File: src/rtl/qpsk_sym_packetizer.sv
// qpsk_sym_packetizer
// Packs the free-running QPSK symbol stream ({I,Q} per strobe) into
// fixed-length AXI-stream packets. The newest symbol is held until its
// tlast is known, partial packets are flushed on idle timeout or when
// enable drops, and an output FIFO absorbs downstream backpressure.
// Because the symbol loop cannot be stalled, symbols that find the FIFO
// full are dropped and counted.
module qpsk_sym_packetizer #(
  parameter int WIDTH       = 32,
  parameter int FIFO_AWIDTH = 5,
  parameter int TIMEOUT_W   = 16
) (
  input  logic                 ce_clk,
  input  logic                 ce_rst,
  input  logic                 clear,
  input  logic                 enable,
  input  logic [15:0]          spp,
  input  logic [TIMEOUT_W-1:0] timeout,
  input  logic                 sym_stb,
  input  logic [WIDTH-1:0]     sym_tdata,
  output logic [WIDTH-1:0]     o_tdata,
  output logic                 o_tlast,
  output logic                 o_tvalid,
  input  logic                 o_tready,
  output logic [31:0]          overflow_cnt,
  output logic                 busy
);

  localparam int DEPTH = 1 << FIFO_AWIDTH;

  typedef struct packed {
    logic             last;
    logic [WIDTH-1:0] data;
  } fifo_word_t;

  // FIFO storage and pointers; pointers carry one extra wrap bit so that
  // full and empty are distinguishable without a separate count register.
  fifo_word_t           mem [DEPTH];
  logic [FIFO_AWIDTH:0] wr_ptr;
  logic [FIFO_AWIDTH:0] rd_ptr;
  logic [FIFO_AWIDTH:0] fifo_cnt;
  logic [FIFO_AWIDTH:0] wr_ptr_nxt;
  logic [FIFO_AWIDTH:0] rd_ptr_nxt;
  logic                 fifo_full;
  logic                 fifo_empty;

  // Holding register and packet bookkeeping
  logic                 hold_valid;
  logic [WIDTH-1:0]     hold_data;
  logic [15:0]          pkt_cnt;
  logic [15:0]          spp_l;
  logic [TIMEOUT_W-1:0] idle_cnt;

  // Per-cycle decode
  logic                 accept;
  logic                 timeout_hit;
  logic                 flush;
  logic                 push_req;
  logic                 push_ok;
  logic                 push_last;
  logic                 acc_last;
  logic                 pop;
  logic                 drop;
  logic [15:0]          spp_eff;
  logic [15:0]          cur_spp;
  logic                 hold_valid_nxt;

  assign fifo_cnt   = wr_ptr - rd_ptr;
  assign fifo_full  = fifo_cnt[FIFO_AWIDTH];
  assign fifo_empty = (wr_ptr == rd_ptr);

  // spp of 0 or 1 both mean single-symbol packets.
  assign spp_eff = (spp == 16'd0) ? 16'd1 : spp;
  // The first push of a packet uses the live spp (that is when spp_l
  // latches it); later pushes use the latched value so a mid-packet spp
  // change only affects the next packet.
  assign cur_spp  = (pkt_cnt == 16'd0) ? spp_eff : spp_l;
  assign acc_last = (pkt_cnt == cur_spp - 16'd1);

  assign accept      = sym_stb & enable;
  assign timeout_hit = (timeout != '0) && (idle_cnt == timeout - TIMEOUT_W'(1));
  // An accept always wins over a flush in the same cycle.
  assign flush       = hold_valid & ~accept & (~enable | timeout_hit);
  assign push_req    = (accept & hold_valid) | flush;
  assign push_last   = flush | acc_last;
  // Full is judged before any same-cycle pop.
  assign push_ok     = push_req & ~fifo_full;
  assign drop        = accept & hold_valid & fifo_full;
  assign pop         = o_tvalid & o_tready;

  assign wr_ptr_nxt  = wr_ptr + {{FIFO_AWIDTH{1'b0}}, push_ok};
  assign rd_ptr_nxt  = rd_ptr + {{FIFO_AWIDTH{1'b0}}, pop};

  // Next value of hold_valid: a new symbol always lands in hold; a
  // successful flush empties it; a flush that hits a full FIFO keeps it.
  always_comb begin
    // NOTE: a default assignment first keeps this combinational block from
    // inferring a latch on any path that does not otherwise assign.
    hold_valid_nxt = hold_valid;
    if (accept) begin
      hold_valid_nxt = 1'b1;
    end else if (flush && !fifo_full) begin
      hold_valid_nxt = 1'b0;
    end
  end

  // FIFO write port; the array is intentionally left out of reset.
  always_ff @(posedge ce_clk) begin
    // NOTE: the storage array gets no reset; the pointers alone define
    // which entries are meaningful, and a reset array would cost a flop
    // per bit instead of a RAM.
    if (push_ok && !clear) begin
      mem[wr_ptr[FIFO_AWIDTH-1:0]] <= '{last: push_last, data: hold_data};
    end
  end

  // Control state: pointers, hold, packet/idle counters, overflow, busy.
  always_ff @(posedge ce_clk or posedge ce_rst) begin
    // NOTE: every register here uses non-blocking assignment so all state
    // updates see the same pre-edge values regardless of statement order.
    if (ce_rst) begin
      wr_ptr       <= '0;
      rd_ptr       <= '0;
      hold_valid   <= 1'b0;
      hold_data    <= '0;
      pkt_cnt      <= '0;
      spp_l        <= '0;
      idle_cnt     <= '0;
      overflow_cnt <= '0;
      busy         <= 1'b0;
    end else if (clear) begin
      wr_ptr       <= '0;
      rd_ptr       <= '0;
      hold_valid   <= 1'b0;
      hold_data    <= '0;
      pkt_cnt      <= '0;
      spp_l        <= '0;
      idle_cnt     <= '0;
      overflow_cnt <= '0;
      busy         <= 1'b0;
    end else begin
      wr_ptr     <= wr_ptr_nxt;
      rd_ptr     <= rd_ptr_nxt;
      hold_valid <= hold_valid_nxt;
      busy       <= hold_valid_nxt | (wr_ptr_nxt != rd_ptr_nxt);

      if (accept) begin
        hold_data <= sym_tdata;
      end

      // Packet position advances only when a word really enters the FIFO,
      // so dropped symbols never shorten a packet.
      if (push_ok) begin
        if (pkt_cnt == 16'd0) begin
          spp_l <= spp_eff;
        end
        pkt_cnt <= push_last ? 16'd0 : pkt_cnt + 16'd1;
      end

      // Idle counter stops at the expiry value so a flush blocked by a
      // full FIFO is retried every cycle until it succeeds.
      if (accept || (flush && !fifo_full)) begin
        idle_cnt <= '0;
      end else if (hold_valid && !timeout_hit && (idle_cnt != '1)) begin
        idle_cnt <= idle_cnt + TIMEOUT_W'(1);
      end

      if (drop && (overflow_cnt != '1)) begin
        overflow_cnt <= overflow_cnt + 32'd1;
      end
    end
  end

  // Registered first-word-fall-through output stage. It mirrors the head
  // entry (it is not an extra slot), looking only at words written before
  // this edge, which gives the one-cycle push-to-valid latency.
  always_ff @(posedge ce_clk or posedge ce_rst) begin
    if (ce_rst) begin
      o_tvalid <= 1'b0;
      o_tlast  <= 1'b0;
      o_tdata  <= '0;
    end else if (clear) begin
      o_tvalid <= 1'b0;
      o_tlast  <= 1'b0;
      o_tdata  <= '0;
    end else if (wr_ptr != rd_ptr_nxt) begin
      o_tvalid <= 1'b1;
      o_tlast  <= mem[rd_ptr_nxt[FIFO_AWIDTH-1:0]].last;
      o_tdata  <= mem[rd_ptr_nxt[FIFO_AWIDTH-1:0]].data;
    end else begin
      o_tvalid <= 1'b0;
      o_tlast  <= 1'b0;
      o_tdata  <= '0;
    end
  end

  // A stalled beat must hold its payload until it is taken.
  a_stall_stable : assert property (
    @(posedge ce_clk) disable iff (ce_rst)
      (o_tvalid && !o_tready && !clear) |=>
        (o_tvalid && $stable(o_tdata) && $stable(o_tlast)));

  // A presented beat always means the block reports busy.
  a_valid_busy : assert property (
    @(posedge ce_clk) disable iff (ce_rst) o_tvalid |-> busy);

  // Any unused pointer state would show up here as an impossible count.
  a_cnt_range : assert property (
    @(posedge ce_clk) disable iff (ce_rst) fifo_cnt <= (FIFO_AWIDTH+1)'(DEPTH));

endmodule

File: config.mk
export PLATFORM = asap7
export DESIGN_NAME = qpsk_sym_packetizer
export DESIGN_NICKNAME = d
export VERILOG_FILES = /design/src/rtl/qpsk_sym_packetizer.sv
export SDC_FILE = /design/constraint.sdc
export NUM_CORES = 1
export LEC_CHECK = 0
export BUFFER_PORTS_ARGS = -buffer_cell BUFx2_ASAP7_75t_R
export CAP_MARGIN = 10
export CORE_UTILIZATION = 40
export CORNER = TC
export DETAILED_ROUTE_END_ITERATION = 6
export GPL_TIMING_DRIVEN = 0
export PLACE_DENSITY = 0.69
export SLEW_MARGIN = 10
export SYNTH_ARGS = -nofsm -noshare
export SYNTH_HDL_FRONTEND = slang
export SYNTH_SLANG_ARGS = --single-unit
File: constraint.sdc
# times in ps, capacitances in fF
create_clock -name ce_clk -period 980 [get_ports ce_clk]
set_input_delay 196 -clock ce_clk [delete_from_list [all_inputs] [get_ports ce_clk]]
set_output_delay 196 -clock ce_clk [all_outputs]
set_load 5 [all_outputs]
File: asap7_excerpts/config.mk
# From asap7/config.mk (excerpt)
# The design's config.mk overrides what is set with ?=.
export DONT_USE_CELLS          = *x1p*_ASAP7* *xp*_ASAP7*
export DONT_USE_CELLS          += SDF* ICG*
export IO_PLACER_H             ?= M4
export IO_PLACER_V             ?= M5
export PLACE_DENSITY ?= 0.60
export MIN_ROUTING_LAYER       ?= M2
export MIN_CLK_ROUTING_LAYER   ?= M4
export MAX_ROUTING_LAYER       ?= M7
File: asap7_excerpts/tech.lef
# From asap7/lef/asap7_tech_1x_201209.lef (excerpt)
LAYER M1
  TYPE ROUTING ;
  DIRECTION VERTICAL ;
  PITCH 0.036 ;
  WIDTH 0.018 ;
END M1
LAYER M2
  TYPE ROUTING ;
  DIRECTION HORIZONTAL ;
  WIDTH 0.018 ;
  PITCH 0.045 0.036 ;
END M2
LAYER M3
  TYPE ROUTING ;
  DIRECTION VERTICAL ;
  PITCH 0.036 ;
  WIDTH 0.018 ;
END M3
LAYER M4
  TYPE ROUTING ;
  DIRECTION HORIZONTAL ;
  PITCH 0.048 ;
  WIDTH 0.024 ;
END M4
LAYER M5
  TYPE ROUTING ;
  DIRECTION VERTICAL ;
  PITCH 0.048 ;
  WIDTH 0.024 ;
END M5
LAYER M6
  TYPE ROUTING ;
  DIRECTION HORIZONTAL ;
  PITCH 0.064 ;
  WIDTH 0.032 ;
END M6
LAYER M7
  TYPE ROUTING ;
  DIRECTION VERTICAL ;
  PITCH 0.064 ;
  WIDTH 0.032 ;
  TYPE ROUTING ;
  DIRECTION VERTICAL ;
END M7
# From asap7/lef/asap7sc7p5t_28_R_1x_220121a.lef (excerpt)
SITE asap7sc7p5t
  CLASS CORE ;
  SIZE 0.054 BY 0.270 ;
END asap7sc7p5t
File: asap7_excerpts/setRC.tcl
# From asap7/setRC.tcl (excerpt)
# Resistance in kohm and capacitance in fF, per um of wire. Final timing uses extracted values instead.
set_layer_rc -layer M2 -resistance 4.62311E-02 -capacitance 1.84542E-01
set_layer_rc -layer M3 -resistance 3.63251E-02 -capacitance 1.53955E-01
set_layer_rc -layer M4 -resistance 2.03083E-02 -capacitance 1.89434E-01
set_layer_rc -layer M5 -resistance 1.93005E-02 -capacitance 1.71593E-01
set_layer_rc -layer M6 -resistance 1.18619E-02 -capacitance 1.76146E-01
set_layer_rc -layer M7 -resistance 1.25311E-02 -capacitance 1.47030E-01
set_wire_rc -signal -resistance 3.23151E-02 -capacitance 1.73323E-01
set_wire_rc -clock -resistance 5.13971E-02 -capacitance 1.44549E-01
File: asap7_excerpts/cells.lib
/* Parts of the Liberty data used for synthesis and timing (excerpt, values as in the source).
   Cells: for some kinds of gate, the type with the most total area after synthesis of the first
   run. It also covers part of the worst setup path after layout of the first run. Some of that
   path's arcs have their delay table, in full. Where several tables fit an arc's edges, the slowest
   sets its delay; tables that set no delay on this path are left out. Further tables are examples,
   with their first few index points only. Units and nominal conditions, the same in each file, are
   given once. Other cells, attributes and tables are omitted. */
/* asap7/lib/NLDM/asap7sc7p5t_AO_RVT_TT_nldm_211120.lib.gz */
library (asap7sc7p5t_AO_RVT_TT_nldm_211120) {
  delay_model : table_lookup;
  capacitive_load_unit (1,ff);
  leakage_power_unit : "1pW";
  time_unit : "1ps";
  voltage_unit : "1V";
  input_threshold_pct_fall : 50;
  input_threshold_pct_rise : 50;
  nom_temperature : 25;
  nom_voltage : 0.7;
  output_threshold_pct_fall : 50;
  output_threshold_pct_rise : 50;
  slew_lower_threshold_pct_fall : 10;
  slew_lower_threshold_pct_rise : 10;
  slew_upper_threshold_pct_fall : 90;
  slew_upper_threshold_pct_rise : 90;
  operating_conditions (PVT_0P7V_25C) {
    process : 1;
    temperature : 25;
    voltage : 0.7;
  }
  lu_table_template (delay_template_7x7_x1) {
    variable_1 : input_net_transition;
    variable_2 : total_output_net_capacitance;
  }
  cell (AOI21x1_ASAP7_75t_R) {
    area : 0.11664;
    leakage_power () {
      value : 126.959;
    }
    pin (Y) {
      direction : output;
      function : "(!A1 * !B) + (!A2 * !B)";
      max_capacitance : 23.04;
      timing () {
        related_pin : "B";
        timing_sense : negative_unate;
        timing_type : combinational;
        when : "(A1 * !A2)";
        cell_fall (delay_template_7x7_x1) {
          index_1 ("5, 10, 20, 40, 80, 160, 320");
          index_2 ("0.36, 0.72, 1.44, 2.88, 5.76, 11.52, 23.04");
          values ( \
            "5.66255, 6.61559, 8.50153, 12.1318, 19.261, 33.4237, 61.4772", \
            "7.20458, 8.33107, 10.2108, 13.9394, 21.1245, 35.29, 63.1798", \
            "9.29622, 10.8268, 13.32, 17.3159, 24.5138, 38.6495, 66.651", \
            "12.1319, 14.1958, 17.6991, 23.159, 31.7754, 45.9512, 73.7929", \
            "15.9794, 18.7919, 23.5678, 31.1132, 42.687, 60.04, 88.3349", \
            "21.3126, 25.0905, 31.4873, 41.7535, 57.5629, 81.4215, 116.768", \
            "28.3117, 33.3363, 41.7719, 55.6859, 77.2908, 110.072, 158.361" \
          );
        }
      }
    }
    pin (A1) {
      direction : input;
      capacitance : 1.11252;
    }
    pin (A2) {
      direction : input;
      capacitance : 0.963289;
    }
    pin (B) {
      direction : input;
      capacitance : 1.13437;
    }
  }
}
/* asap7/lib/NLDM/asap7sc7p5t_INVBUF_RVT_TT_nldm_220122.lib.gz */
library (asap7sc7p5t_INVBUF_RVT_TT_nldm_211120) {
  cell (BUFx2_ASAP7_75t_R) {
    area : 0.0729;
    leakage_power () {
      value : 136.426;
    }
    pin (Y) {
      direction : output;
      function : "A";
      max_capacitance : 92.16;
    }
    pin (A) {
      direction : input;
      capacitance : 0.534279;
    }
  }
}
/* asap7/lib/NLDM/asap7sc7p5t_OA_RVT_TT_nldm_211120.lib.gz */
library (asap7sc7p5t_OA_RVT_TT_nldm_211120) {
  cell (OA211x2_ASAP7_75t_R) {
    area : 0.11664;
    leakage_power () {
      value : 158.446;
    }
    pin (Y) {
      direction : output;
      function : "(A1 * B * C) + (A2 * B * C)";
      max_capacitance : 92.16;
    }
    pin (A1) {
      direction : input;
      capacitance : 0.488092;
    }
    pin (A2) {
      direction : input;
      capacitance : 0.516908;
    }
    pin (B) {
      direction : input;
      capacitance : 0.393812;
    }
    pin (C) {
      direction : input;
      capacitance : 0.404454;
    }
  }
}
/* asap7/lib/NLDM/asap7sc7p5t_SEQ_RVT_TT_nldm_220123.lib */
library (asap7sc7p5t_SEQ_RVT_TT_nldm_220123) {
  power_lut_template (passive_power_template_7x1) {
    variable_1 : input_transition_time;
  }
  cell (DFFHQNx1_ASAP7_75t_R) {
    area : 0.2916;
    leakage_power () {
      value : 229.737;
    }
    pin (QN) {
      direction : output;
      function : "IQN";
      max_capacitance : 46.08;
    }
    pin (CLK) {
      direction : input;
      capacitance : 0.474736;
      internal_power () {
        when : "(!D * !QN)";
        fall_power (passive_power_template_7x1) {
          index_1 ("5, 10");
          values ( \
            "0.573837, 0.570405" \
          );
        }
      }
    }
    pin (D) {
      direction : input;
      capacitance : 0.558822;
    }
    ff (IQN,IQNN) {
      clocked_on : "CLK";
      next_state : "!D";
    }
  }
}
/* asap7/lib/NLDM/asap7sc7p5t_SIMPLE_RVT_TT_nldm_211120.lib.gz */
library (asap7sc7p5t_SIMPLE_RVT_TT_nldm_211120) {
  lu_table_template (delay_template_7x7_x1) {
    variable_1 : input_net_transition;
    variable_2 : total_output_net_capacitance;
  }
  cell (AND3x1_ASAP7_75t_R) {
    area : 0.08748;
    leakage_power () {
      value : 100.76;
    }
    pin (Y) {
      direction : output;
      function : "(A * B * C)";
      max_capacitance : 46.08;
    }
    pin (A) {
      direction : input;
      capacitance : 0.589755;
    }
    pin (B) {
      direction : input;
      capacitance : 0.553015;
    }
    pin (C) {
      direction : input;
      capacitance : 0.55229;
    }
  }
  cell (OR4x1_ASAP7_75t_R) {
    area : 0.10206;
    pin (Y) {
      direction : output;
      function : "(A) + (B) + (C) + (D)";
      max_capacitance : 46.08;
      timing () {
        related_pin : "C";
        timing_sense : positive_unate;
        timing_type : combinational;
        cell_fall (delay_template_7x7_x1) {
          index_1 ("5, 10, 20, 40, 80, 160, 320");
          index_2 ("0.72, 1.44, 2.88, 5.76, 11.52, 23.04, 46.08");
          values ( \
            "35.9731, 40.037, 46.6531, 57.6871, 77.3839, 115.103, 189.812", \
            "37.0221, 41.0928, 47.6996, 58.7343, 78.4318, 116.153, 190.878", \
            "39.0437, 43.1296, 49.7185, 60.7637, 80.4681, 118.192, 192.902", \
            "42.902, 46.9748, 53.553, 64.5761, 84.3151, 121.999, 196.723", \
            "48.9047, 53.1594, 59.9944, 71.2785, 91.1183, 128.847, 203.599", \
            "57.799, 62.252, 69.3914, 80.9664, 101.113, 139.253, 214.079", \
            "72.4638, 77.395, 85.0351, 97.0847, 117.632, 155.857, 231.049" \
          );
        }
      }
    }
    pin (A) {
      direction : input;
      capacitance : 0.596175;
    }
    pin (B) {
      direction : input;
      capacitance : 0.551855;
    }
    pin (C) {
      direction : input;
      capacitance : 0.547777;
    }
    pin (D) {
      direction : input;
      capacitance : 0.567232;
    }
  }
}
==> Yosys cells after proc, flatten, opt, wreduce, memory -nomap -nowiden <==
Memory sizes are Yosys's and may differ from the RTL's.
Index checks and enable logic that the tools add are counted.
{ "totals": {"output_inout_bits": 67, "input_bits": 70, "wordCells": 86, "ram_bits": 1056, "reg_bits": 160, "memories": 1} }
{ "classes": {"n_reduce_logical": 17, "add_sub_neg": 8, "muxes": 28, "n_bitwise": 14, "eq_ne": 6} }
{ "mem_list": {"columns": ["name", "depth", "word_bits", "rd", "rd_clocked_by_memory_dff", "wr", "line_no", "source"], "rows": [
  ["mem", 32, 33, 1, 0, 1, "38", "fifo_word_t mem [DEPTH];"]
]} }
{ "op_table": {"columns": ["cell", "count"], "rows": [
  ["2-to-1 mux 32 bit", 6],
  ["2-to-1 mux 16 bit", 10],
  ["adder 16 x 1 -> 16 bit (second input constant)", 2],
  ["adder 32 x 1 -> 32 bit (second input constant)", 1],
  ["== test 16 bit", 2],
  ["logical NOT 16 bit", 2],
  ["inequality test 32 bit (second input constant)", 1],
  ["subtractor 16 x 1 -> 16 bit (second input constant)", 2],
  ["inequality test 16 bit (second input constant)", 1],
  ["nonzero test 16 bit", 1],
  ["adder 6 x 1 -> 6 bit", 2],
  ["2-to-1 mux 6 bit", 2],
  ["inequality test 6 bit", 2],
  ["2-to-1 mux 1 bit", 10],
  ["AND 1 bit", 7],
  ["logical AND 1 bit", 6],
  ["nonzero test 2 bit", 3],
  ["subtractor 6 bit", 1],
  ["bitwise OR 1 bit", 4],
  ["logical NOT 1 bit", 3],
  ["inverter 1 bit", 3],
  ["nonzero test 3 bit", 1],
  ["logical OR 1 bit", 1]
]} }

==> Logic depth before layout (Yosys ltp) <==
Gate-level depths: netlist of the first run.
{ "logic_depth": {"ltp_word": 11, "ltp_mapped": 15, "mapped_depth_nobuf": 11} }

==> Worst setup path before layout of the first run <==
No wires, ideal clock.
{ "synth_path": {"kind": "input -> register", "start": "input port timeout[3]", "end": "memory mem[4][10] (netlist name)", "setup_ps": 20.9, "cell_stages": 14, "required_ps": 959.1, "path_buffers": 4, "slack_ps": 284.3, "arrival_ps": 674.8, "cell_sequence": "OR4x1 > BUFx3 > OR4x1 > XNOR2x1 > OR5x1 > AO21x1 > OR5x1 > AOI211x1 > NAND2x2 > BUFx3 > OR4x1 > BUFx3 > BUFx3 > AOI21x1"} }
{ "synth_between": {"elab_chain_len": 10, "elab_cells_between_ends": 11, "cone_classes": "1 x add/sub; 1 x eq/ne; 2 x mux; 4 x bitwise; 3 x reduce/logical"} }
{ "synth_lines": {"columns": ["element", "line_no", "source"], "rows": [
  ["start, declared", "18", "input logic [TIMEOUT_W-1:0] timeout,"],
  ["subtractor 16 x 1 -> 16 bit", "81", "assign timeout_hit = (timeout != '0) && (idle_cnt == timeout - TIMEOUT_W'(1));"],
  ["== test 16 bit", "81", null],
  ["logical AND 1 bit (*)", "81", null],
  ["bitwise OR 1 bit (*)", "83", "assign flush = hold_valid & ~accept & (~enable | timeout_hit);"],
  ["AND 1 bit (*)", "83", null],
  ["bitwise OR 1 bit (*)", "84", "assign push_req = (accept & hold_valid) | flush;"],
  ["AND 1 bit (*)", "87", "assign push_ok = push_req & ~fifo_full;"],
  ["logical AND 1 bit (*)", "112", "if (push_ok && !clear) begin"],
  ["2-to-1 mux 1 bit (*)", "112", null],
  ["2-to-1 mux 1 bit (not written as such) (*)", "113", "mem[wr_ptr[FIFO_AWIDTH-1:0]] <= '{last: push_last, data: hold_data};"],
  ["end, declared", "38", null]
]} }
Every way passes the cells marked *; elsewhere a longest branch is shown, timed or not.

==> Worst setup path after layout of the first run <==
{ "layout_path": {"start": "input port timeout[0]", "end": "memory mem[2][28] (netlist name)"} }
The elaborated chain is that of the path after synthesis.

==> Use of the excerpt's cells after synthesis of the first run <==
{ "synth_cells_by_type": {"columns": ["cell", "count", "area_um2"], "rows": [
  ["DFFHQNx1", 1056, 307.930],
  ["AOI21x1", 1032, 120.372],
  ["AND3x1", 759, 66.397],
  ["BUFx2", 655, 47.750],
  ["OA211x2", 344, 40.124],
  ["OR4x1", 46, 4.695],
  ["types not in the excerpt (35)", 2494, 269.482],
  ["total", 6386, 856.750]
]} }

==> Cell delays on the worst setup path of the routed design of the first run <==
Loads are pin plus wire capacitance. Wire resistance can move a delay away from a plain table lookup.
{ "layout_path_start": {"kind": "input -> register", "input_arrival_ps": 196.0} }
{ "layout_arcs": {"columns": ["cell", "pins", "edges", "wire_delay_in_ps", "input_transition_ps", "fanout", "output_load_fF", "cell_delay_ps", "out_arrival_ps"], "rows": [
  ["BUFx2", "A->Y", "fall->fall", 0.0, 0.1, 5, 4.02, 21.7, 217.7],
  ["OR4x1", "B->Y", "fall->fall", 0.2, 19.0, 1, 0.67, 37.0, 254.9],
  ["BUFx3", "A->Y", "fall->fall", 0.0, 13.4, 8, 5.92, 25.4, 280.4],
  ["OR4x1", "C->Y", "fall->fall", 0.8, 18.8, 6, 6.04, 61.0, 342.2],
  ["XNOR2x1", "A->Y", "fall->fall", 1.0, 51.3, 1, 0.61, 29.7, 372.8],
  ["OR5x1", "E->Y", "fall->fall", 0.0, 15.1, 1, 0.80, 47.9, 420.8],
  ["AO21x1", "B->Y", "fall->fall", 0.1, 16.5, 1, 0.63, 23.3, 444.2],
  ["OR5x1", "C->Y", "fall->fall", 0.1, 9.2, 3, 3.84, 59.1, 503.4],
  ["AOI211x1", "A1->Y", "fall->rise", 1.2, 40.2, 6, 8.24, 63.8, 568.5],
  ["BUFx3", "A->Y", "rise->rise", 0.8, 118.3, 10, 11.36, 50.1, 619.4],
  ["AND2x4", "A->Y", "rise->rise", 5.1, 44.3, 6, 7.89, 31.9, 656.3],
  ["BUFx2", "A->Y", "rise->rise", 2.9, 26.0, 10, 13.06, 45.9, 705.2],
  ["BUFx2", "A->Y", "rise->rise", 4.4, 66.2, 10, 13.76, 55.3, 764.9],
  ["AND3x1", "C->Y", "rise->rise", 8.6, 73.5, 1, 1.33, 35.9, 809.4],
  ["AOI21x1", "B->Y", "rise->fall", 0.1, 19.0, 1, 0.67, 10.4, 819.9]
]} }
{ "layout_capture": {"arrival_ps": 819.9, "required_ps": 1060.2, "slack_ps": 240.3} }

==> results_tabular.tex, run 1 <==
\begin{tabular}{lr}
\hline
Metric & Value \\
\hline
\multicolumn{2}{l}{\textbf{Critical path}} \\
\quad Worst Setup End Kind & flip-flop \\
\quad Most frequent cell on the critical path & BUFx2\_ASAP7\_75t\_R \\
\quad Combined buffer and inverter count along the critical path & 5 \\
\quad Cell-by-cell listing of the critical path & BUFx2, OR4x1, BUFx3, OR4x1, XNOR2x1, OR5x1, AO21x1, OR5x1, AOI211x1, BUFx3, AND2x4, BUFx2, BUFx2, AND3x1, AOI21x1 \\
\quad Crit Path Class & in -> reg \\
\quad Worst Setup Start Kind & primary input \\
\quad Required time reported for the critical path endpoint & 1060 ps \\
\quad Data arrival, critical path & 820 ps \\
\quad Biggest cell delay along the critical path & 64 ps \\
\quad Gate family responsible for the most delay along the worst path & simple AND/OR/NAND/NOR gates \\
\quad Worst-path maximum fanout & 10 \\
\quad Crit-path slowest cell & AOI211x1\_ASAP7\_75t\_R \\
\multicolumn{2}{l}{\textbf{GRT}} \\
\quad First-pass GRT wire length & 35.1 mm \\
\quad M2 track demand over resource & 30.7\% \\
\quad Maximum number of pins on one net before global-route repair & 49 \\
\quad Global-route total usage across every layer & 12.4\% \\
\quad Total grt overflow & 0 \\
\quad Via count of the first global-routing pass & 53.9k \\
\quad GR Util M4 & 3.58\% \\
\quad Busiest metal layer after global routing & M2 \\
\quad M3 track demand over resource & 24.1\% \\
\multicolumn{2}{l}{\textbf{Placement}} \\
\quad Total of buffers placed on input and output ports & 136 \\
\quad DP Wirelength & 20.1 mm \\
\quad RePlAce Congestion & 0.632 \\
\quad Number of placed instances, taps included & 7112 \\
\multicolumn{2}{l}{\textbf{CTS}} \\
\quad Number of sinks on the clock net & 1216 \\
\quad H-tree levels & 3 \\
\quad Clock tree from TritonCTS & done \\
\quad TritonCTS Buffers & 68 \\
\quad Buffer count from post-CTS setup fixing & 0 \\
\quad Number of instances resized during post-cts repair & 0 \\
\quad Clock Tree Root & BUFx16f\_ASAP7\_75t\_R \\
\quad Clock Latency Late Sink & 105 ps \\
\quad Deepest clock path buffer count & 3 \\
\quad Number of hold buffers added after cts & 0 \\
\quad Clock edge transition at the registers on the reported setup and hold paths & 17 ps \\
\multicolumn{2}{l}{\textbf{Floorplan}} \\
\quad Die Y-Extent & 48.3 µm \\
\quad Total number of placement rows & 171 \\
\quad Initial Util & 40.1\% \\
\quad CORE AREA & 2130 µm² \\
\quad Die X & 48.3 µm \\
\quad DIE AREA & 2330 µm² \\
\quad Count of boundary I/O pins & 137 \\
\multicolumn{2}{l}{\textbf{STA}} \\
\quad Setup repair after global routing missed its margin & false \\
\quad Slew Limit Headroom & 63.0\% \\
\quad Summed negative setup slack over all endpoints & 0 ps \\
\quad Number of endpoints with negative hold slack in the final report & 0 \\
\quad Number of setup violations in the final report & 0 \\
\quad Transition time at the pin with the least slew margin & 118 ps \\
\quad Max Clock Skew & 18.3 ps \\
\quad Portion of the clock cycle consumed by the worst path in the final layout & 75.5\% \\
\quad Final Max Slew Viols & 0 \\
\quad Period minus WS final & 740 ps \\
\quad Max Clock Freq & 1.35 GHz \\
\multicolumn{2}{l}{\textbf{Drt}} \\
\quad Final routed DRC violation total & 0 \\
\quad Routed wirelength normalized by instance count & 3.45 µm \\
\quad First-pass iteration count of the detailed router & 5 \\
\quad Violation count after the first detailed-route iteration & 1732 \\
\quad Detail-routed via count per cell & 8.90 \\
\quad Routed Antenna Nets & 0 \\
\quad Total number of vias & 64.4k \\
\quad Total Wirelength & 24.9 mm \\
\multicolumn{2}{l}{\textbf{Layout}} \\
\quad Fill cell total of the finished layout & 10.2k \\
\quad Area taken by multi-input logic gates & 429 µm² \\
\quad Growth of design area from synthesis to finish & 8.07\% \\
\quad Count of nets after finishing & 6824 \\
\quad Final std cells w/o fill & 7231 \\
\quad Diode count & 0 \\
\quad FF+latch area & 369 µm² \\
\quad Share of cells above drive strength 1 & 31.2\% \\
\multicolumn{2}{l}{\textbf{Synth}} \\
\quad Flops \& latches, synth & 1216 \\
\quad Simple-Gate Fraction of Synth Area & 19.9\% \\
\quad Avg Synthesized Cell Area & 0.134 µm² \\
\quad Main combinational cell family by area after synthesis & compound AO/OA/AOI/OAI gates \\
\quad Syn Inst Count & 6386 \\
\quad Total of warnings raised by yosys & 1 \\
\quad Top\_reg\_cell synth & DFFHQNx1\_ASAP7\_75t\_R \\
\quad Async set-reset flop share out of synthesis & 13.2\% \\
\quad Synthesized-area fraction occupied by adder cells & 0\% \\
\quad Sequential element share of the synthesized area & 43.0\% \\
\quad Share of the synthesized netlist area taken by xor and xnor gates & 1.37\% \\
\quad Post-synthesis cell type count & 41 \\
\quad Cell Area, Synth & 857 µm² \\
\quad Complex-gate fraction of the synthesized area & 28.8\% \\
\multicolumn{2}{l}{\textbf{Run status}} \\
\quad Run status & completed \\
\multicolumn{2}{l}{\textbf{Power and ir drop}} \\
\quad Sequential group share of total power & 45.4\% \\
\quad Leakage power total & 970 nW \\
\quad Max IR drop VDD & 0.00222 V \\
\quad Clock power frac & 42.2\% \\
\quad Power dissipated by switching net loads & 0.000820 W \\
\quad Power share of the combinational group & 12.4\% \\
\quad Power density over cell area & 3550 nW/µm² \\
\quad Switching Share & 24.9\% \\
\quad Total internal power & 0.00247 W \\
\multicolumn{2}{l}{\textbf{Hold path}} \\
\quad Hold crit path type & reg -> reg \\
\multicolumn{2}{l}{\textbf{Job}} \\
\quad Max-capacitance violation count & 0 \\
\hline
\end{tabular}
==> routing by layer <==
layer | routed length (µm) | share of wire [%]
M2 | 9280 | 37
M7 | 28 | 0.11
M4 | 3350 | 13
M3 | 11600 | 46
M5 | 698 | 2.8
M6 | 19 | 0.076
==> power groups by stage <==
stage | clock [W] | sequential [W] | combinational [W]
finish | 0.00139 | 0.00149 | 0.000408
global route | 0.00143 | 0.00149 | 0.000419
CTS | 0.00139 | 0.00150 | 0.000401
detailed placement | 0 | 0.00154 | 0.000400
global placement | 0 | 0.00154 | 0.000395
floorplan | 0 | 0.00154 | 0.000305
==> cell families (layout without fill, tap and decap cells) <==
kind of cell    count (synthesis)  after routing
simple gates                 1918           1918
other cells                     1            160
buf+inv                       863           1121
flops                        1216           1216
xor+xnor                       73             73
compound gates               2315           2315
==> metrics by stage <==
stage | total power, W | instance area, µm² | setup WS (ps) | utilization (%) | hold WS (ps)
3_3_place_gp | 0.00193 | 886 | 119 | 41.5 | 51.6
3_5_place_dp | 0.00194 | 887 | 156 | 41.6 | 52.1
6_report | 0.00329 | 926 | 240 | 43.4 | 51.7
4_1_cts | 0.00328 | 926 | 256 | 43.4 | 52.2
2_1_floorplan | 0.00184 | 864 | 284 | - | 50.5
5_1_grt | 0.00334 | 926 | 227 | 43.4 | 52.4
==> placed cells by master, fill, tap and decap left out, types with 24 or more instances in the layout <==
master,synthesis,layout
AND2x2_ASAP7_75t_R,660,660
AND3x1_ASAP7_75t_R,759,759
AO21x1_ASAP7_75t_R,821,821
AOI21x1_ASAP7_75t_R,1032,1032
BUFx2_ASAP7_75t_R,655,802
BUFx24_ASAP7_75t_R,0,72
BUFx3_ASAP7_75t_R,36,36
DFFASRHQNx1_ASAP7_75t_R,160,160
DFFHQNx1_ASAP7_75t_R,1056,1056
INVx1_ASAP7_75t_R,163,162
NAND2x1_ASAP7_75t_R,147,147
NOR2x1_ASAP7_75t_R,24,24
OA211x2_ASAP7_75t_R,344,344
OA21x2_ASAP7_75t_R,49,49
OAI21x1_ASAP7_75t_R,33,33
OR2x2_ASAP7_75t_R,30,30
OR3x1_ASAP7_75t_R,194,194
OR4x1_ASAP7_75t_R,46,46
TIEHIx1_ASAP7_75t_R,1,160
XNOR2x2_ASAP7_75t_R,54,54
==> layout make-up <==
type | instances | share of cell area, %
multi-input combinational | 4306 | 46.3
inverter | 163 | 0.775
clock inverter | 6 | 0.102
tie | 160 | 0.756
buffer | 700 | 5.61
timing repair buffer | 139 | 1.21
sequential | 1216 | 39.8
tap | 428 | 1.35
clock buffer | 113 | 4.05
==> Yosys cell counts, types with 10 or more instances <==
library cell / n / share of area (%)
XOR2x2_ASAP7_75t_R: 18 / 0.34
BUFx3_ASAP7_75t_R: 36 / 0.37
OR4x1_ASAP7_75t_R: 46 / 0.55
OAI21x1_ASAP7_75t_R: 33 / 0.45
NAND3x1_ASAP7_75t_R: 11 / 0.21
NOR2x1_ASAP7_75t_R: 24 / 0.25
OA21x2_ASAP7_75t_R: 49 / 0.58
AND4x1_ASAP7_75t_R: 18 / 0.21
DFFASRHQNx1_ASAP7_75t_R: 160 / 7.1
OR5x1_ASAP7_75t_R: 17 / 0.23
NAND2x1_ASAP7_75t_R: 147 / 1.5
OR2x2_ASAP7_75t_R: 30 / 0.31
OR3x1_ASAP7_75t_R: 194 / 2.0
DFFHQNx1_ASAP7_75t_R: 1056 / 36
INVx1_ASAP7_75t_R: 163 / 0.83
OA211x2_ASAP7_75t_R: 344 / 4.7
AND2x2_ASAP7_75t_R: 660 / 6.7
AND3x1_ASAP7_75t_R: 759 / 7.7
AOI21x1_ASAP7_75t_R: 1032 / 14
BUFx2_ASAP7_75t_R: 655 / 5.6
XNOR2x2_ASAP7_75t_R: 54 / 1.0
AO22x1_ASAP7_75t_R: 10 / 0.15
AO21x1_ASAP7_75t_R: 821 / 8.4
==> state kept, by name (all words and copies together), names as in the netlist <==
name and count:
mem 1056, hold_data 32, o_tdata 32, overflow_cnt 32, idle_cnt 16, pkt_cnt 16, spp_l 16, rd_ptr 6
wr_ptr 6, busy 1, hold_valid 1, o_tlast 1, o_tvalid 1
==> path summary, 6_finish.rpt <==
check | startpoint | endpoint | slack [ps] | depth (start not counted)
worst max-delay path | timeout[0] | mem[2][28] | 240 | 15
worst min-delay path | mem[1][20] | mem[1][20] | 52 | 1
worst max register to register | idle_cnt[1] | mem[2][28] | 352 | 14
worst min register to register | mem[1][20] | mem[1][20] | 52 | 1
max in group asynchronous | ce_rst | hold_data[5] | 686 | 4
min in group asynchronous | ce_rst | overflow_cnt[25] | 108 | 2
No activity file was read; power rests on OpenSTA's default activity.
==> run 2: changes to the inputs <==
PLACE_DENSITY = 0.71   (was 0.69)
clock period = 608 ps   (was 980 ps; I/O delays follow)
==> run 2 against run 1 <==
Effect of this change:
- sequential cell count did not move
- utilization barely moved
- first-iteration DRC count fell by 1.2%
- critical path type unchanged
- die area did not move
- clock power rose by 58%
- setup slack got worse by 240 ps
- clock-buffer cell count fell by 17
- critical path depth rose by 1
- sequential power rose by 61%
- final area barely moved
- cell count barely moved
- wire length fell by 1.2%
==> results_tabular.tex, run 2 (synthesis gave the netlist of run 1 again) <==
\begin{tabular}{lr}
\hline
Metric & Value \\
\hline
\multicolumn{2}{l}{\textbf{Drt}} \\
\quad Detail-routed via count per cell & 8.87 \\
\quad Routed wire length on M4 & 3.42 mm \\
\quad Total number of vias & 64.2k \\
\quad Routed wirelength normalized by instance count & 3.41 µm \\
\quad Violation count after the first detailed-route iteration & 1711 \\
\quad M2 Wirelength & 9.08 mm \\
\quad First-pass iteration count of the detailed router & 5 \\
\quad Total Wirelength & 24.6 mm \\
\quad Routed Antenna Nets & 0 \\
\quad Final routed DRC violation total & 0 \\
\quad M3 wirelength from detailed routing & 11.5 mm \\
\multicolumn{2}{l}{\textbf{Placement}} \\
\quad DP Wirelength & 19.8 mm \\
\quad RePlAce Congestion & 0.635 \\
\quad Total of buffers placed on input and output ports & 136 \\
\quad Pre-CTS WS & -131 ps \\
\multicolumn{2}{l}{\textbf{Critical path}} \\
\quad Data arrival, critical path & 683 ps \\
\quad Worst Setup End Kind & flip-flop \\
\quad Worst-path maximum fanout & 10 \\
\quad Worst R2R End & pkt\_cnt[7] \\
\quad Source of the worst register-to-register timing path & pkt\_cnt[0] \\
\quad Setup slack, reg-to-reg & 16 ps \\
\quad Crit Path Class & in -> reg \\
\quad Worst Setup Start Kind & primary input \\
\quad Worst reg2reg path depth & 15 \\
\quad Required time reported for the critical path endpoint & 686 ps \\
\multicolumn{2}{l}{\textbf{STA}} \\
\quad Period minus WS final & 604 ps \\
\quad Worst hold slack across all endpoints & 45.1 ps \\
\quad Slew Limit Headroom & 58.4\% \\
\quad Worst setup margin & 3.78 ps \\
\quad Setup repair after global routing missed its margin & false \\
\quad Transition time at the pin with the least slew margin & 133 ps \\
\quad Final Max Slew Viols & 0 \\
\quad Max Clock Skew & 13.0 ps \\
\quad Number of setup violations in the final report & 0 \\
\quad Portion of the clock cycle consumed by the worst path in the final layout & 99.4\% \\
\quad Number of endpoints with negative hold slack in the final report & 0 \\
\quad Max Clock Freq & 1.66 GHz \\
\multicolumn{2}{l}{\textbf{Power and ir drop}} \\
\quad Sequential group share of total power & 45.7\% \\
\quad Leakage power total & 971 nW \\
\quad Total internal power & 0.00391 W \\
\quad Clock power frac & 41.7\% \\
\quad Power dissipated by switching net loads & 0.00135 W \\
\quad Power density over cell area & 5680 nW/µm² \\
\quad Max IR drop VDD & 0.00340 V \\
\quad Power share of the combinational group & 12.5\% \\
\quad Switching Share & 25.7\% \\
\multicolumn{2}{l}{\textbf{Layout}} \\
\quad Post-route core utilization & 43.4\% \\
\quad Commonest cells after routing, fill and taps aside & 1056 x DFFHQNx1\_ASAP7\_75t\_R, 1032 x AOI21x1\_ASAP7\_75t\_R, 821 x AO21x1\_ASAP7\_75t\_R \\
\quad Leading cell type in the layout, fill and taps excluded & DFFHQNx1\_ASAP7\_75t\_R \\
\quad Share of cells above drive strength 1 & 31.3\% \\
\quad Growth of design area from synthesis to finish & 8.11\% \\
\quad Count of nets after finishing & 6824 \\
\quad Diode count & 0 \\
\quad Largest register FFs & 1056 \\
\multicolumn{2}{l}{\textbf{GRT}} \\
\quad Maximum number of pins on one net before global-route repair & 49 \\
\quad First-pass GRT wire length & 34.6 mm \\
\quad Global-route total usage across every layer & 12.2\% \\
\quad Via count of the first global-routing pass & 53.5k \\
\quad Total grt overflow & 0 \\
\multicolumn{2}{l}{\textbf{CTS}} \\
\quad TritonCTS Buffers & 66 \\
\quad Deepest clock path buffer count & 3 \\
\quad Clock Latency Late Sink & 102 ps \\
\quad Number of sinks on the clock net & 1216 \\
\quad H-tree levels & 3 \\
\quad Clock Tree Root & BUFx16f\_ASAP7\_75t\_R \\
\quad Number of hold buffers added after cts & 0 \\
\quad Clock edge transition at the registers on the reported setup and hold paths & 16 ps \\
\quad Clock tree from TritonCTS & done \\
\multicolumn{2}{l}{\textbf{Floorplan}} \\
\quad Initial Util & 40.1\% \\
\quad Count of boundary I/O pins & 137 \\
\quad Die X & 48.3 µm \\
\quad Die Y-Extent & 48.3 µm \\
\quad DIE AREA & 2330 µm² \\
\quad Total number of placement rows & 171 \\
\quad CORE AREA & 2130 µm² \\
\multicolumn{2}{l}{\textbf{Hold path}} \\
\quad Hold crit path type & in -> async \\
\multicolumn{2}{l}{\textbf{Job}} \\
\quad Max-capacitance violation count & 0 \\
\multicolumn{2}{l}{\textbf{Run status}} \\
\quad Run status & completed \\
\hline
\end{tabular}
==> run 2: cell count changes in the layout (fill, tap and decap cells not counted), moves of 3 or more <==
cell,delta
BUFx2_ASAP7_75t_R,-18
BUFx4f_ASAP7_75t_R,+9
INVx3_ASAP7_75t_R,+7
BUFx24_ASAP7_75t_R,-6
INVx5_ASAP7_75t_R,+6
BUFx10_ASAP7_75t_R,+3
BUFx3_ASAP7_75t_R,-3
BUFx4_ASAP7_75t_R,-3
==> run 2: area by class of cell <==
class	instances	area [µm²]
multi-input combinational	4306	429
fill	9863	1210
tap	428	12.5
buffer	700	52.5
sequential	1216	369
tie	160	7.00
inverter	163	7.17
clock inverter	26	3.47
clock buffer	96	34.6
timing repair buffer	141	11.3
==> run 2: layer usage <==
metal  track usage (%)  share of wire [%]  vias up
M2                30.2                 37    35900
M1                   -                  -    22800
M6                   0              0.041        0
M4                3.68                 14      403
M3                23.9                 47     5083
M5                2.19                2.7       16
M7                   0                  0        -
==> run 2: power by group through the flow <==
stage / sequential [W] / clock, W / combinational, W
floorplan: 0.00248 / 0 / 0.000491
global placement: 0.00248 / 0 / 0.000637
detailed placement: 0.00248 / 0 / 0.000644
CTS: 0.00241 / 0.00219 / 0.000646
global route: 0.00240 / 0.00226 / 0.000675
finish: 0.00240 / 0.00219 / 0.000659
==> run 2: what timing repair did <==
action,CTS,global route
setup buffers,1,1
pin swaps,1,1
gates resized for setup,0,13
setup endpoints to repair,310,339
==> run 2: how the worst max path moves through the flow <==
stage                     slack [ps]          end  startpoint  depth (start not counted)
after floorplan                 -0.9  mem[17][10]  timeout[3]                         13
after global placement          -176   o_tdata[8]      ce_rst                          2
after detailed placement        -131   mem[2][30]  timeout[0]                         15
after CTS                          6  mem[19][29]  timeout[0]                         15
after global routing             0.8  mem[29][27]  timeout[0]                         16
final                              4  mem[29][25]  timeout[0]                         16
==> run 2: through the flow <==
| stage | total power (W) | area [µm²] | instances | setup TNS, ps |
|---|---|---|---|---|
| after global placement | 0.00312 | 886 | 7109 | -121088 |
| after detailed placement | 0.00313 | 888 | 7112 | -104623 |
| final | 0.00526 | 926 | 7236 | 0 |
| after global routing | 0.00533 | 926 | 7236 | 0 |
| after CTS | 0.00525 | 926 | 7235 | 0 |
| after floorplan | 0.00297 | 864 | 6545 | -104 |
==> run 2: critical path, stage by stage <==
cell                  delay (ps)
BUFx2_ASAP7_75t_R             21
OR4x1_ASAP7_75t_R             37
BUFx3_ASAP7_75t_R             26
OR4x2_ASAP7_75t_R             56
OR3x1_ASAP7_75t_R             44
AO21x1_ASAP7_75t_R            26
AO22x1_ASAP7_75t_R            25
OR5x1_ASAP7_75t_R             63
AOI211x1_ASAP7_75t_R          36
BUFx6f_ASAP7_75t_R            29
NAND2x2_ASAP7_75t_R           18
BUFx4f_ASAP7_75t_R            32
OR3x1_ASAP7_75t_R             52
BUFx2_ASAP7_75t_R             45
AND2x2_ASAP7_75t_R            29
AOI21x1_ASAP7_75t_R           12
==> run 3: changes to the inputs <==
ABC_AREA = 1   (was default)
CORE_MARGIN = 1.2   (was default)
CTS_BUF_LIST = BUFx16f_ASAP7_75t_R   (was default)
==> run 3 against run 2 <==
Effect of this change:
- clock skew down 0.37 ps
- synthesized area up 5.5%
- via count up 5.9%
- cell count up 13%
- critical path type unchanged
- critical endpoint is now mem[13][31]
- largest power group unchanged
- highest routed layer unchanged
==> results_tabular.tex, run 3 <==
\begin{tabular}{lr}
\hline
Metric & Value \\
\hline
\multicolumn{2}{l}{\textbf{Placement}} \\
\quad Total of buffers placed on input and output ports & 135 \\
\quad Number of placed instances, taps included & 8075 \\
\quad RePlAce Congestion & 0.650 \\
\quad DP Wirelength & 21.4 mm \\
\multicolumn{2}{l}{\textbf{Critical path}} \\
\quad Source of the worst register-to-register timing path & pkt\_cnt[13] \\
\quad Worst reg2reg path depth & 19 \\
\quad Worst-path maximum fanout & 10 \\
\quad Critical Path Stages & 20 \\
\quad Gate family responsible for the most delay along the worst path & simple AND/OR/NAND/NOR gates \\
\quad Most frequent cell on the critical path & NAND2x1\_ASAP7\_75t\_R \\
\quad Worst Setup End Kind & flip-flop \\
\quad Cell-by-cell listing of the critical path & BUFx2, NOR2x2, NAND2x2, NOR2x1, XOR2x2, INVx1, NAND2x1, AO21x1, NOR2x1, NAND2x1, OAI21x1, AND2x4, OAI21x1, NOR2x2, AND3x1, BUFx3, BUFx3, BUFx2, AO21x1, NAND2x1 \\
\quad Crit-path slowest cell & BUFx2\_ASAP7\_75t\_R \\
\quad Data arrival, critical path & 659 ps \\
\quad Crit Path Class & in -> reg \\
\quad Combined buffer and inverter count along the critical path & 5 \\
\quad Timing startpoint of the critical path & timeout[0] \\
\quad Worst Setup Start Kind & primary input \\
\quad Biggest cell delay along the critical path & 43 ps \\
\quad Required time reported for the critical path endpoint & 683 ps \\
\multicolumn{2}{l}{\textbf{Power and ir drop}} \\
\quad Total power after layout & 0.00489 W \\
\quad Power dissipated by switching net loads & 0.00143 W \\
\quad Clock power frac & 35.9\% \\
\quad Power share of the combinational group & 16.1\% \\
\quad Max IR drop VDD & 0.00283 V \\
\quad Switching Share & 29.2\% \\
\quad Power density over cell area & 5080 nW/µm² \\
\quad Total internal power & 0.00346 W \\
\quad Leakage power total & 956 nW \\
\quad Sequential group share of total power & 48.0\% \\
\multicolumn{2}{l}{\textbf{Drt}} \\
\quad First-pass iteration count of the detailed router & 4 \\
\quad Total number of vias & 68.0k \\
\quad Routed wirelength normalized by instance count & 3.36 µm \\
\quad Total Wirelength & 27.5 mm \\
\quad Violation count after the first detailed-route iteration & 1530 \\
\quad Final routed DRC violation total & 0 \\
\quad Routed Antenna Nets & 0 \\
\quad Detail-routed via count per cell & 8.29 \\
\multicolumn{2}{l}{\textbf{CTS}} \\
\quad Clock edge transition at the registers on the reported setup and hold paths & 16 ps \\
\quad Deepest clock path buffer count & 3 \\
\quad Number of sinks on the clock net & 1216 \\
\quad H-tree levels & 3 \\
\quad Clock Tree Root & BUFx16f\_ASAP7\_75t\_R \\
\quad Clock Latency Late Sink & 100 ps \\
\quad TritonCTS Buffers & 67 \\
\quad Clock tree from TritonCTS & done \\
\multicolumn{2}{l}{\textbf{Layout}} \\
\quad Share of cells above drive strength 1 & 17.9\% \\
\quad Final std cells w/o fill & 8200 \\
\quad Largest register FFs & 1056 \\
\quad Growth of design area from synthesis to finish & 6.55\% \\
\quad Commonest cells after routing, fill and taps aside & 2117 x AO21x1\_ASAP7\_75t\_R, 1198 x NAND2x1\_ASAP7\_75t\_R, 1056 x DFFHQNx1\_ASAP7\_75t\_R \\
\quad Leading cell type in the layout, fill and taps excluded & AO21x1\_ASAP7\_75t\_R \\
\quad Diode count & 0 \\
\quad Count of nets after finishing & 7778 \\
\multicolumn{2}{l}{\textbf{Synth}} \\
\quad Total of warnings raised by yosys & 1 \\
\quad Fraction of synthesized cell area taken by the top area cell type & 34.1\% \\
\quad Top cell type by total area after synthesis & DFFHQNx1\_ASAP7\_75t\_R \\
\quad Complex-gate fraction of the synthesized area & 23.8\% \\
\quad Top cells by area, synth & DFFHQNx1\_ASAP7\_75t\_R 34\%, AO21x1\_ASAP7\_75t\_R 20\%, NAND2x1\_ASAP7\_75t\_R 12\%, DFFASRHQNx1\_ASAP7\_75t\_R 6.7\%, NOR2x1\_ASAP7\_75t\_R 6.4\% \\
\quad Post-synthesis cell type count & 40 \\
\quad Flops \& latches, synth & 1216 \\
\quad Most common cell in the synthesized netlist & AO21x1\_ASAP7\_75t\_R \\
\quad Synthesized-area fraction occupied by adder cells & 0\% \\
\quad Async set-reset flop share out of synthesis & 13.2\% \\
\quad Share of the synthesized netlist area taken by xor and xnor gates & 1.10\% \\
\quad Simple-Gate Fraction of Synth Area & 26.7\% \\
\quad Cell Area, Synth & 903 µm² \\
\quad Sequential element share of the synthesized area & 40.8\% \\
\quad Top\_reg\_cell synth & DFFHQNx1\_ASAP7\_75t\_R \\
\quad Syn Inst Count & 7340 \\
\quad Top cells by instance count after synthesis & 2117 x AO21x1\_ASAP7\_75t\_R, 1198 x NAND2x1\_ASAP7\_75t\_R, 1056 x DFFHQNx1\_ASAP7\_75t\_R \\
\quad Avg Synthesized Cell Area & 0.123 µm² \\
\quad Main combinational cell family by area after synthesis & simple AND/OR/NAND/NOR gates \\
\multicolumn{2}{l}{\textbf{STA}} \\
\quad Number of setup violations in the final report & 0 \\
\quad Final Max Slew Viols & 0 \\
\quad Transition time at the pin with the least slew margin & 132 ps \\
\quad Max Clock Skew & 12.6 ps \\
\quad Setup repair after global routing missed its margin & false \\
\quad Period minus WS final & 584 ps \\
\quad Slew Limit Headroom & 58.6\% \\
\quad Portion of the clock cycle consumed by the worst path in the final layout & 96.0\% \\
\quad Number of endpoints with negative hold slack in the final report & 0 \\
\quad Max Clock Freq & 1.71 GHz \\
\multicolumn{2}{l}{\textbf{Floorplan}} \\
\quad Count of boundary I/O pins & 137 \\
\quad DIE AREA & 2490 µm² \\
\quad Initial Util & 40.3\% \\
\quad Die X & 49.9 µm \\
\quad Die Y-Extent & 49.9 µm \\
\quad CORE AREA & 2240 µm² \\
\quad Total number of placement rows & 175 \\
\multicolumn{2}{l}{\textbf{GRT}} \\
\quad Maximum number of pins on one net before global-route repair & 48 \\
\quad Total grt overflow & 0 \\
\quad First-pass GRT wire length & 38.1 mm \\
\quad Via count of the first global-routing pass & 58.8k \\
\quad Global-route total usage across every layer & 12.7\% \\
\multicolumn{2}{l}{\textbf{Job}} \\
\quad Max-capacitance violation count & 0 \\
\multicolumn{2}{l}{\textbf{Hold path}} \\
\quad Hold crit path type & in -> async \\
\multicolumn{2}{l}{\textbf{Run status}} \\
\quad Run status & completed \\
\hline
\end{tabular}
==> run 3: worst paths after layout <==
path	to	slack [ps]
max	mem[13][31]	24
min	hold_data[23]	37
max reg2reg	pkt_cnt[7]	36
min reg2reg	overflow_cnt[17]	59
max in group asynchronous	idle_cnt[8]	396
min in group ce_clk	hold_data[23]	45
==> run 3: timing repair <==
| item | CTS | global route |
|---|---|---|
| endpoints found under the setup margin | 0 | 26 |
| hold endpoints to repair | 0 | 0 |
| gates resized for setup | 0 | 1 |
| setup buffers | 0 | 2 |
| hold buffers | 0 | 0 |
==> run 3: layout make-up <==
cell class,count,area (µm²)
Buffer,650,50.9
Clock buffer,74,23.7
Clock inverter,49,4.23
Fill cell,10800,1280
Inverter,385,16.9
Multi-Input combinational cell,5088,467
Sequential cell,1216,369
Tap cell,438,12.8
Tie cell,160,7.00
Timing Repair Buffer,140,11.3
==> run 3: metal layers <==
layer | part of all wire (%) | vias to the layer above | track usage (%) | wire length, µm
M2 | 34 | 37600 | 28.1 | 9330
M5 | 3.5 | 10 | 3.02 | 958
M4 | 14 | 493 | 4.78 | 3950
M3 | 48 | 5341 | 26.2 | 13300
M7 | 0 | - | 0 | 0
M6 | 0.076 | 0 | 0.0664 | 21
M1 | - | 24500 | - | -
==> run 3: metrics by stage <==
| step | worst slack [ps] | hold slack (ps) | instance area (µm²) | setup TNS, ps | util (%) |
|---|---|---|---|---|---|
| floorplan | 39.4 | 56.0 | 910 | 0 | - |
| global placement | -146 | 59.1 | 933 | -54732 | 41.6 |
| detailed placement | -93.2 | 58.3 | 934 | -38811 | 41.7 |
| CTS | 8.34 | 22.1 | 962 | 0 | 42.9 |
| global route | 7.20 | 34.7 | 963 | 0 | 42.9 |
| finish | 24.4 | 36.7 | 963 | 0 | 42.9 |
==> run 3: cells by family (layout without fill, tap and decap cells) <==
kind of cell | count (synthesis) | count (layout)
AO/OA/AOI/OAI | 2369 | 2369
XOR/XNOR | 62 | 62
buffers and inverters | 1035 | 1298
other | 1 | 160
flip-flops | 1216 | 1216
AND/OR/NAND/NOR | 2657 | 2657
==> run 3: power groups by stage <==
stage | combinational [W] | sequential (W) | clock (W)
detailed placement | 0.000770 | 0.00242 | 0
global placement | 0.000763 | 0.00242 | 0
global route | 0.000809 | 0.00235 | 0.00181
finish | 0.000786 | 0.00235 | 0.00176
CTS | 0.000773 | 0.00235 | 0.00175
floorplan | 0.000609 | 0.00242 | 0
